==> config.mk <==
export PLATFORM = asap7
export DESIGN_NAME = hazard_stall_unit
export DESIGN_NICKNAME = d
export VERILOG_FILES = /design/src/rtl/hazard_stall_unit.sv
export SDC_FILE = /design/constraint.sdc
export NUM_CORES = 1
export LEC_CHECK = 0
export BUFFER_PORTS_ARGS = -buffer_cell BUFx4_ASAP7_75t_R
export CAP_MARGIN = 20
export CELL_PAD_IN_SITES_DETAIL_PLACEMENT = 1
export CELL_PAD_IN_SITES_GLOBAL_PLACEMENT = 2
export CORE_ASPECT_RATIO = 1.2
export CORE_MARGIN = 2
export CORE_UTILIZATION = 25
export CORNER = BC
export DETAILED_ROUTE_END_ITERATION = 10
export PLACE_DENSITY_LB_ADDON = 0.1
export SYNTH_ARGS = -nofsm -noshare
export SYNTH_HDL_FRONTEND = slang
export SYNTH_SLANG_ARGS = --single-unit
==> constraint.sdc <==
# times in ps, capacitances in fF
create_clock -name clk -period 460 [get_ports clk]
set_input_delay 92 -clock clk [delete_from_list [all_inputs] [get_ports clk]]
set_output_delay 92 -clock clk [all_outputs]
set_load 5 [all_outputs]
==> src/rtl/hazard_stall_unit.sv <==
// rtl/hazard_stall_unit.sv - Tuse/Tnew stall controller and MDU busy sequencer for the 5-stage MIPS pipe.
// Optional stall-cycle counter port stall_cnt is built when HSU_PERF_CNT_EN is defined.
module hazard_stall_unit #(
  parameter int MULT_CYCLES = 5,
  parameter int DIV_CYCLES  = 10,
  parameter int CNT_W       = 4
) (
  input  logic        clk,
  input  logic        reset_n,
  input  logic [31:0] INS_D,
  input  logic [31:0] INS_E,
  input  logic [31:0] INS_M,
  output logic        pc_en,
  output logic        d_reg_en,
  output logic        e_reg_clr,
  output logic        mdu_start,
  output logic        mdu_is_div,
  output logic        mdu_busy
`ifdef HSU_PERF_CNT_EN
  ,
  output logic [31:0] stall_cnt
`endif
);

  typedef enum logic [3:0] {
    C_NONE, C_CAL_R, C_CAL_I, C_LOAD, C_STORE, C_BEQ,
    C_JR, C_JAL, C_MD, C_MF, C_MT
  } cls_e;

  function automatic cls_e classify(input logic [31:0] ins);
    logic [5:0] op;
    logic [5:0] fn;
    op = ins[31:26];
    fn = ins[5:0];
    classify = C_NONE;
    case (op)
      6'h00: begin
        case (fn)
          6'h20, 6'h22:               classify = C_CAL_R;
          6'h08:                      classify = C_JR;
          6'h18, 6'h19, 6'h1a, 6'h1b: classify = C_MD;
          6'h10, 6'h12:               classify = C_MF;
          6'h11, 6'h13:               classify = C_MT;
          default:                    classify = C_NONE;
        endcase
      end
      6'h0d, 6'h0f: classify = C_CAL_I;
      6'h23:        classify = C_LOAD;
      6'h2b:        classify = C_STORE;
      6'h04:        classify = C_BEQ;
      6'h03:        classify = C_JAL;
      default:      classify = C_NONE;
    endcase
  endfunction

  // Instructions without a destination report r0, which can never match a live source.
  function automatic logic [4:0] dest_of(input logic [31:0] ins, input cls_e c);
    case (c)
      C_CAL_R, C_MF:  dest_of = ins[15:11];
      C_CAL_I, C_LOAD: dest_of = ins[20:16];
      C_JAL:          dest_of = 5'd31;
      default:        dest_of = 5'd0;
    endcase
  endfunction

  cls_e       cls_d, cls_e_stg, cls_m;
  logic [4:0] dst_e, dst_m;
  logic [1:0] tnew_e, tnew_m;
  logic [1:0] tuse_rs, tuse_rt;
  logic       rd_rs, rd_rt;
  logic       haz_rs, haz_rt, data_stall, mdu_stall, stall;
  logic [CNT_W-1:0] cnt_q, cnt_d;
  logic       unused_bits;

  assign cls_d     = classify(INS_D);
  assign cls_e_stg = classify(INS_E);
  assign cls_m     = classify(INS_M);
  assign dst_e     = dest_of(INS_E, cls_e_stg);
  assign dst_m     = dest_of(INS_M, cls_m);

  assign tnew_e = (cls_e_stg == C_LOAD) ? 2'd2 :
                  (cls_e_stg == C_CAL_R || cls_e_stg == C_CAL_I || cls_e_stg == C_MF) ? 2'd1 : 2'd0;
  assign tnew_m = (cls_m == C_LOAD) ? 2'd1 : 2'd0;

  always_comb begin
    rd_rs   = 1'b0;
    rd_rt   = 1'b0;
    tuse_rs = 2'd0;
    tuse_rt = 2'd0;
    case (cls_d)
      C_BEQ:          begin rd_rs = 1'b1; rd_rt = 1'b1; end
      C_JR:           rd_rs = 1'b1;
      C_CAL_R, C_MD:  begin rd_rs = 1'b1; rd_rt = 1'b1; tuse_rs = 2'd1; tuse_rt = 2'd1; end
      C_CAL_I, C_LOAD, C_MT: begin rd_rs = 1'b1; tuse_rs = 2'd1; end
      C_STORE:        begin rd_rs = 1'b1; rd_rt = 1'b1; tuse_rs = 2'd1; tuse_rt = 2'd2; end
      default:        ;
    endcase
  end

  assign haz_rs = rd_rs && (INS_D[25:21] != 5'd0) &&
                  ((INS_D[25:21] == dst_e && tuse_rs < tnew_e) ||
                   (INS_D[25:21] == dst_m && tuse_rs < tnew_m));
  assign haz_rt = rd_rt && (INS_D[20:16] != 5'd0) &&
                  ((INS_D[20:16] == dst_e && tuse_rt < tnew_e) ||
                   (INS_D[20:16] == dst_m && tuse_rt < tnew_m));

  assign data_stall = haz_rs | haz_rt;
  assign mdu_start  = (cls_e_stg == C_MD) & reset_n;
  assign mdu_is_div = INS_E[1];
  assign mdu_busy   = (cnt_q != '0);
  assign mdu_stall  = (cls_d == C_MD || cls_d == C_MF || cls_d == C_MT) & (mdu_start | mdu_busy);
  assign stall      = data_stall | mdu_stall;

  assign pc_en     = ~stall;
  assign d_reg_en  = ~stall;
  assign e_reg_clr = stall;

  always_comb begin
    cnt_d = cnt_q;
    if (mdu_start)
      cnt_d = mdu_is_div ? CNT_W'(DIV_CYCLES) : CNT_W'(MULT_CYCLES);
    else if (cnt_q != '0)
      cnt_d = cnt_q - 1'b1;
  end

  always_ff @(posedge clk) begin
    if (!reset_n) cnt_q <= '0;
    else          cnt_q <= cnt_d;
  end

`ifdef HSU_PERF_CNT_EN
  logic [31:0] stall_cnt_q, stall_cnt_d;

  assign stall_cnt_d = stall ? stall_cnt_q + 32'd1 : stall_cnt_q;
  assign stall_cnt   = stall_cnt_q;

  always_ff @(posedge clk) begin
    if (!reset_n) stall_cnt_q <= '0;
    else          stall_cnt_q <= stall_cnt_d;
  end
`endif

  assign unused_bits = ^{INS_D[15:6], INS_E[25:21], INS_E[10:6], INS_M[25:21], INS_M[10:6]};

endmodule

==> reports/results.txt, run 1 <==
Leak -> 0.0223 uW
Hold Crit Class -> register to register
P_int -> 56.5 uW
post-synth top area cell -> OR3x1
first-pass GRT wire length -> 1150 microns
post-layout util -> 0.371
Routability Congestion -> 0.529
initial DRC count -> 35
Worst EP required -> 368 ps
die height -> 14.3 microns
Critical Path AT -> 334 ps
filler instances -> 585
fin. max-slew vios -> 0
hold_sp -> cnt_q[3]$_SDFFE_PN0P_
dpl cells -> 353
final instance area -> 31.4 sq um
slew margin rel. -> 0.833
Setup crit start -> INS_E[28]
die width -> 12.6 microns
most frequent cell on the critical path -> BUFx4
vias in the first global route -> 2325
startpoint types -> input port
cts bufs inserted -> 3
CP Cell Sequence -> BUFx4 -> NOR2x1 -> AO22x2 -> AO32x2 -> OR3x1 -> AO222x2 -> OA33x2 -> OA222x2 -> AND2x4 -> BUFx4
Worst-Margin Slew -> 53.4 ps
Largest regs -> cnt_q: 4 flops
# DRC -> 0
Setup Buffers After CTS -> 0
M3 GRT Util -> 0.0943
Net Switching -> 31.6 uW
CP endpoint kind -> output port
ant diodes -> 0
FF+latch area -> 1.17 sq um
initial core utilization -> 0.261
final wirelength -> 721 microns
Final nets -> 382
vias -> 2310
outcome -> complete, no violations
First-pass DRT Iterations -> 3
CTS tree -> done
num rows -> 37
fin cells -> 356
area grow syn2layout -> 42.2%
Switching Share -> 0.359
Final Hold Fails -> 0
kind of critical path -> input port to output port
H-tree levels -> 1
critical path's slowest cell -> AO32x2
Final HPWL DP -> 646 microns
VDD IR max -> 0.506 mV
Ys Warns -> 1
sequential cell area fraction in the yosys report -> 0.0528
setup TNS -> 0 ps
Clock Latency Late Sink -> 25 ps
DIE AREA -> 180 sq um
Antenna Violating Nets Remaining -> 0
final cycle utilization of the critical path -> 0.926
PortBufs -> 72
multi-input logic area -> 19.3 sq um
Top reg by flops -> cnt_q
Clk pwr share -> 0.156
Via-to-Cell Ratio -> 6.49
maxcap violations -> 0
CTS sink count -> 4
IO Pins -> 104
CTS Root Cell -> BUFx2
CTS Buffer Depth -> 2
CTS resizes -> 0
max reg flops -> 4
M2 Use GR -> 0.0924
synth top area cells -> OR3x1, OAI21x1, AND3x1
DR WL/cell -> 2.03 microns
Clock transition at path regs -> 7 ps
M4 Use GR -> 0.0271
Max FO, Critical Path -> 8
Netlist cell types -> 42
Max Clock Skew -> 0.741 ps
CTS hold repair buffers -> 0
clock period minus worst slack -> 426 ps
grt peak-use layer -> M3
Setup violations, final -> 0
R2R setup slack -> 312 ps
share of the synthesized area in the top cell type -> 0.0832
syn nets -> 310
beginning of the worst register-to-register path -> cnt_q[0]$_SDFFE_PN0P_
Seq cells post-synth -> 4
placed cell area -> 31.2 sq um
CORE AREA -> 84.7 sq um
Fmax -> 2350 MHz
Gate power share -> 0.674
Mapped Area -> 22.1 sq um
largest net degree at the start of global routing -> 15
RSZ-0062 raised after global routing -> no
Mapped Cells -> 212
GRT overflow -> 0
pwr/cell area -> 2810 nW/um^2
synthesized area per cell -> 0.104 sq um
total global-route track usage -> 0.0474
sequential power share -> 0.170
Max stage delay on crit path -> 34 ps
share of layout cells above drive strength 1 -> 0.443
[stage by stage]
step           hold WS, ps  total power [uW]  worst slack, ps
3_3_place_gp          62.1              74.8             35.4
3_5_place_dp          62.3              74.9             35.6
4_1_cts               63.0              88.8             34.8
6_report              62.5              88.1             34.0
5_1_grt               65.0              92.1             29.0
2_1_floorplan         59.9              44.8             63.1
[path summary, 6_finish.rpt]
kind	to	cells after the start
worst min register to register	cnt_q[3]$_SDFFE_PN0P_	3
worst max register to register	cnt_q[1]$_SDFFE_PN0P_	5
worst max-delay path	d_reg_en	10
worst min-delay path	cnt_q[3]$_SDFFE_PN0P_	3
[critical path, delay by kind of cell]
kind | cells | cell delay, ps
AO/OA/AOI/OAI | 5 | 148
AND/OR/NAND/NOR | 3 | 52
buffers and inverters | 2 | 37
[power groups by stage]
stage / combinational (uW) / clock, uW / sequential, uW
finish: 59.4 / 13.7 / 15.0
global route: 62.1 / 15.0 / 15.0
CTS: 59.8 / 14.0 / 15.0
detailed placement: 59.6 / 0 / 15.3
global placement: 59.5 / 0 / 15.3
floorplan: 29.7 / 0 / 15.1
[area by class of cell]
cell class,count,area share
Inverter,23,0.0320
Clock buffer,3,0.00696
Sequential cell,4,0.0371
Timing Repair Buffer,74,0.240
Multi-Input combinational cell,178,0.616
Tap cell,74,0.0687
[synthesized netlist by cell type, drive strengths merged]
master / number
AND5: 1
OR2: 4
AND3: 14
OA211: 3
INV: 23
AOI211: 1
AOI22: 1
BUF: 7
NOR3: 1
OA222: 1
OA21: 7
NAND2: 9
AO22: 7
OA221: 1
AO21: 11
DFFHQN: 4
AO31: 1
XNOR2: 4
NOR2: 14
AO32: 8
OR5: 6
AOI21: 3
AO222: 2
OR3: 22
AND2: 12
AO211: 1
AO221: 1
NAND3: 3
XOR2: 2
OAI21: 15
OR4: 7
AND4: 14
OA33: 2
[metal layers]
layer / up-vias / wire length (microns)
M7: - / 0
M6: 0 / 0
M5: 0 / 33
M4: 30 / 83
M3: 111 / 330
M2: 1206 / 274
M1: 963 / -
[cell families after synthesis]
group           synth area share
flops                     0.0528
compound gates             0.362
simple gates               0.470
xor+xnor                  0.0436
buf+inv                   0.0719
[layout by cell type (no fill, tap or decap), types with 2 or more instances in the layout]
master and n:
XOR2x2 2, XNOR2x2 4, OA33x2 2, OR2x2 3
BUFx2 3, OA211x2 3, BUFx4 72, AO32x1 7
OR3x1 21, AND3x1 14, NOR2x1 13, NAND2x1 9
INVx1 23, AO22x1 6, AND2x2 11, AO222x2 2
DFFHQNx1 4, AO21x1 11, BUFx3 2, NAND3x1 3
OR5x1 6, AND4x1 10, AND4x2 4, OA21x2 7
OR4x1 7, AOI21x1 3, OAI21x1 15
Note: power is estimated with default switching activity, not from simulation.
==> inputs of run 2 (changes only) <==
Settings changed: MAX_ROUTING_LAYER set to M5, REMOVE_ABC_BUFFERS set to 1.
==> run 2 against run 1 <==
Compared with the run above:
- critical path depth is the same
- power up 0.24%
- clock skew hardly changed
- clock-buffer cell count stayed put
- clock power hardly changed
- utilization is 0.10 points lower
- largest power group unchanged
- die area unchanged
==> reports/results.txt, run 2 (synthesis gave the netlist of run 1 again) <==
CTS tree -> done
final cycle utilization of the critical path -> 0.929
VDD IR max -> 0.486 mV
Setup violations, final -> 0
pwr/cell area -> 2820 nW/um^2
Final nets -> 381
maxcap violations -> 0
clock period minus worst slack -> 427 ps
Clock Latency Late Sink -> 25 ps
Critical Path AT -> 335 ps
CTS resizes -> 0
cts bufs inserted -> 3
setup TNS -> 0 ps
First-pass DRT Iterations -> 4
DR WL/cell -> 2.04 microns
Switching Share -> 0.360
vias in the first global route -> 2421
share of layout cells above drive strength 1 -> 0.441
Leak -> 0.0222 uW
initial core utilization -> 0.261
Worst EP required -> 368 ps
Final Hold Fails -> 0
die height -> 14.3 microns
Routability Congestion -> 0.609
Setup crit start -> INS_E[28]
vias -> 2313
Max Clock Skew -> 0.780 ps
kind of critical path -> input port to output port
max reg flops -> 4
P_int -> 56.5 uW
DIE AREA -> 180 sq um
total global-route track usage -> 0.0623
fin. max-slew vios -> 0
Via-to-Cell Ratio -> 6.52
CP endpoint kind -> output port
Gate power share -> 0.673
Net Switching -> 31.8 uW
Top reg by flops -> cnt_q
CTS hold repair buffers -> 0
commonest cells after routing, fill and taps aside -> BUFx4, INVx1, OR3x1
GRT overflow -> 0
num rows -> 37
CORE AREA -> 84.7 sq um
hold_sp -> cnt_q[3]$_SDFFE_PN0P_
# DRC -> 0
CTS Root Cell -> BUFx2
first-pass GRT wire length -> 1150 microns
area grow syn2layout -> 41.8%
final wirelength -> 724 microns
Antenna Violating Nets Remaining -> 0
H-tree levels -> 1
ant diodes -> 0
Hold Crit Class -> register to register
largest net degree at the start of global routing -> 16
CTS Buffer Depth -> 2
Clk pwr share -> 0.157
IO Pins -> 104
Fin Hold WS -> 62.3 ps
slew margin rel. -> 0.837
die width -> 12.6 microns
Clock transition at path regs -> 7 ps
sequential power share -> 0.170
CTS sink count -> 4
Setup Buffers After CTS -> 0
PortBufs -> 72
Max FO, Critical Path -> 8
RSZ-0062 raised after global routing -> no
Worst-Margin Slew -> 52.1 ps
Largest regs -> cnt_q: 4 flops
most common cell after layout, fill and taps aside -> BUFx4
Fmax -> 2340 MHz
outcome -> complete, no violations
Final HPWL DP -> 647 microns
post-layout util -> 0.370
beginning of the worst register-to-register path -> cnt_q[0]$_SDFFE_PN0P_
startpoint types -> input port
initial DRC count -> 62
==> run 2: cell types whose count changed in the layout (fill, tap and decap cells not counted) <==
cell   delta
BUFx3     -1
==> run 2: path summary, 6_finish.rpt <==
kind / endpoint / cells after the start / slack, ps
hold / removal: cnt_q[3]$_SDFFE_PN0P_ / 3 / 62
setup reg to reg: cnt_q[1]$_SDFFE_PN0P_ / 5 / 309
setup / recovery: d_reg_en / 10 / 33
hold reg to reg: cnt_q[3]$_SDFFE_PN0P_ / 3 / 62
==> run 2: final cells by class <==
type / instances / area, sq um
Fill cell: 575 / 53.4
Multi-Input combinational cell: 178 / 19.3
Timing Repair Buffer: 73 / 7.44
Tap cell: 74 / 2.16
Sequential cell: 4 / 1.17
Inverter: 23 / 1.01
Clock buffer: 3 / 0.219
==> run 2: metrics by stage <==
step	std cells	area, sq um	worst slack [ps]	total power [uW]
final	355	31.3	32.8	88.3
after global routing	355	31.3	28.5	92.2
after CTS	355	31.3	33.8	88.9
after detailed placement	352	31.1	35.0	75.0
after global placement	352	31.1	34.8	74.8
after floorplan	205	21.5	64.4	43.1
==> run 2: critical path: stages <==
cell     delay (ps)
BUFx4            16
NOR2x1           15
AO22x2           30
AO32x1           35
OR3x1            23
AO222x2          32
OA33x2           26
OA222x2          25
AND2x4           16
BUFx4            21
==> run 2: power by group through the flow <==
stage | clock network (uW) | logic (uW) | registers (uW)
after global placement | 0 | 59.6 | 15.2
after floorplan | 0 | 28.0 | 15.1
final | 13.9 | 59.5 | 15.0
after CTS | 14.0 | 59.9 | 15.0
after detailed placement | 0 | 59.7 | 15.3
after global routing | 14.9 | 62.2 | 15.0
==> run 2: per-layer routing <==
metal,routed length (microns),part of all wire,track usage,vias up
M1,-,-,-,961
M2,258,0.36,0.0902,1220
M3,335,0.46,0.0938,94
M4,73,0.10,0.0240,38
M5,57,0.079,0.0267,0
M6,0,0,-,0
M7,0,0,-,-
==> inputs of run 3 (changes only) <==
Settings changed: CTS_BUF_LIST set to BUFx16f_ASAP7_75t_R.
==> run 3 against run 2 <==
Compared with the run above:
- first-iteration DRC count grew 18%
- highest routed layer unchanged
- die area is the same
- sequential power hardly changed
- largest cell class unchanged
- utilization up 0.88 points
- via count hardly changed
- clock-buffer cell count unchanged
- sequential share of layout area decreased by 0.086 points
- critical path depth unchanged
- non-clock buffer count stayed put
- global-route usage about the same
- largest power group is now clock
- design area increased by 2.4%
==> reports/results.txt, run 3 (synthesis gave the netlist of run 1 again) <==
outcome -> complete, no violations
vias in the first global route -> 2426
maxcap violations -> 0
slew margin rel. -> 0.837
initial DRC count -> 73
CTS resizes -> 0
area grow syn2layout -> 45.1%
DR WL/cell -> 2.04 microns
IO Pins -> 104
pwr/cell area -> 4490 nW/um^2
final wirelength -> 725 microns
Hold Crit Class -> register to register
M3 GRT Util -> 0.0944
most common cell after layout, fill and taps aside -> BUFx4
H-tree levels -> 1
grt peak-use layer -> M3
CP endpoint kind -> output port
Worst EP required -> 368 ps
vias -> 2311
Via-to-Cell Ratio -> 6.51
Fmax -> 2340 MHz
share of layout cells above drive strength 1 -> 0.441
CTS Buffer Depth -> 2
beginning of the worst register-to-register path -> cnt_q[0]$_SDFFE_PN0P_
M2 Use GR -> 0.0902
post-layout util -> 0.379
fin. max-slew vios -> 0
initial core utilization -> 0.261
Setup crit start -> INS_E[28]
clock period minus worst slack -> 427 ps
VDD IR max -> 1.55 mV
final cycle utilization of the critical path -> 0.928
Leak -> 0.0230 uW
CTS sink count -> 4
die height -> 14.3 microns
total global-route track usage -> 0.0622
Setup violations, final -> 0
setup TNS -> 0 ps
first-pass GRT wire length -> 1160 microns
Antenna Violating Nets Remaining -> 0
CTS tree -> done
commonest cells after routing, fill and taps aside -> BUFx4, INVx1, OR3x1
Final nets -> 381
startpoint types -> input port
# DRC -> 0
ant diodes -> 0
PortBufs -> 72
DIE AREA -> 180 sq um
Routability Congestion -> 0.609
Max Clock Skew -> 0.624 ps
CTS Root Cell -> BUFx16f
CORE AREA -> 84.7 sq um
max reg flops -> 4
CTS hold repair buffers -> 0
First-pass DRT Iterations -> 4
kind of critical path -> input port to output port
total power -> 144 uW
num rows -> 37
Clock transition at path regs -> 5 ps
RSZ-0062 raised after global routing -> no
Top reg by flops -> cnt_q
die width -> 12.6 microns
Clock Latency Late Sink -> 26 ps
Critical Path AT -> 335 ps
Final HPWL DP -> 647 microns
filler instances -> 562
Largest regs -> cnt_q: 4 flops
Final Hold Fails -> 0
hold_sp -> cnt_q[3]$_SDFFE_PN0P_
Worst-Margin Slew -> 52.0 ps
GRT overflow -> 0
placed cell area -> 31.1 sq um
Fin Hold WS -> 62.0 ps
M4 Use GR -> 0.0240
largest net degree at the start of global routing -> 16
cts bufs inserted -> 3
final instance area -> 32.1 sq um
Max FO, Critical Path -> 8
Setup Buffers After CTS -> 0
run 3: changes by cell type in the layout (fill, tap and decap cells not counted):
cell | before | now
BUFx2 | 3 | 0
BUFx16f | 0 | 3
run 3: through the flow:
stage	std cells	setup slack, ps
2_1_floorplan	205	64.4
3_3_place_gp	352	34.8
3_5_place_dp	352	35.0
4_1_cts	355	33.8
5_1_grt	355	28.5
6_report	355	32.9
run 3: report_power, final:
group          internal (uW)  switching [uW]  total (uW)
combinational           33.7            25.7        59.4
sequential              14.2           0.835        15.1
clock                   59.1            10.5        69.6
total                    107            37.0         144
run 3: area by class of cell:
cell class	count	area [sq um]	area share
timing repair buffer	73	7.44	0.232
inverter	23	1.01	0.0314
multi-input combinational	178	19.3	0.603
sequential	4	1.17	0.0364
tap	74	2.16	0.0673
clock buffer	3	0.962	0.0300
run 3: final timing paths:
kind                                 to  slack, ps  depth (start not counted)
hold / removal    cnt_q[3]$_SDFFE_PN0P_         62                          3
hold reg to reg   cnt_q[3]$_SDFFE_PN0P_         62                          3
setup / recovery               d_reg_en         33                         10
setup reg to reg  cnt_q[1]$_SDFFE_PN0P_        310                          5
run 3: critical path, cell delays in order:
cell and delay [ps]:
BUFx4 16, NOR2x1 15, AO22x2 30, AO32x1 35, OR3x1 23, AO222x2 32, OA33x2 26, OA222x2 25
AND2x4 16, BUFx4 21
run 3: per-layer routing:
layer | part of all wire | wire (microns)
M7 | 0 | 0
M6 | 0 | 0
M5 | 0.076 | 55
M4 | 0.10 | 73
M3 | 0.46 | 335
M2 | 0.36 | 260
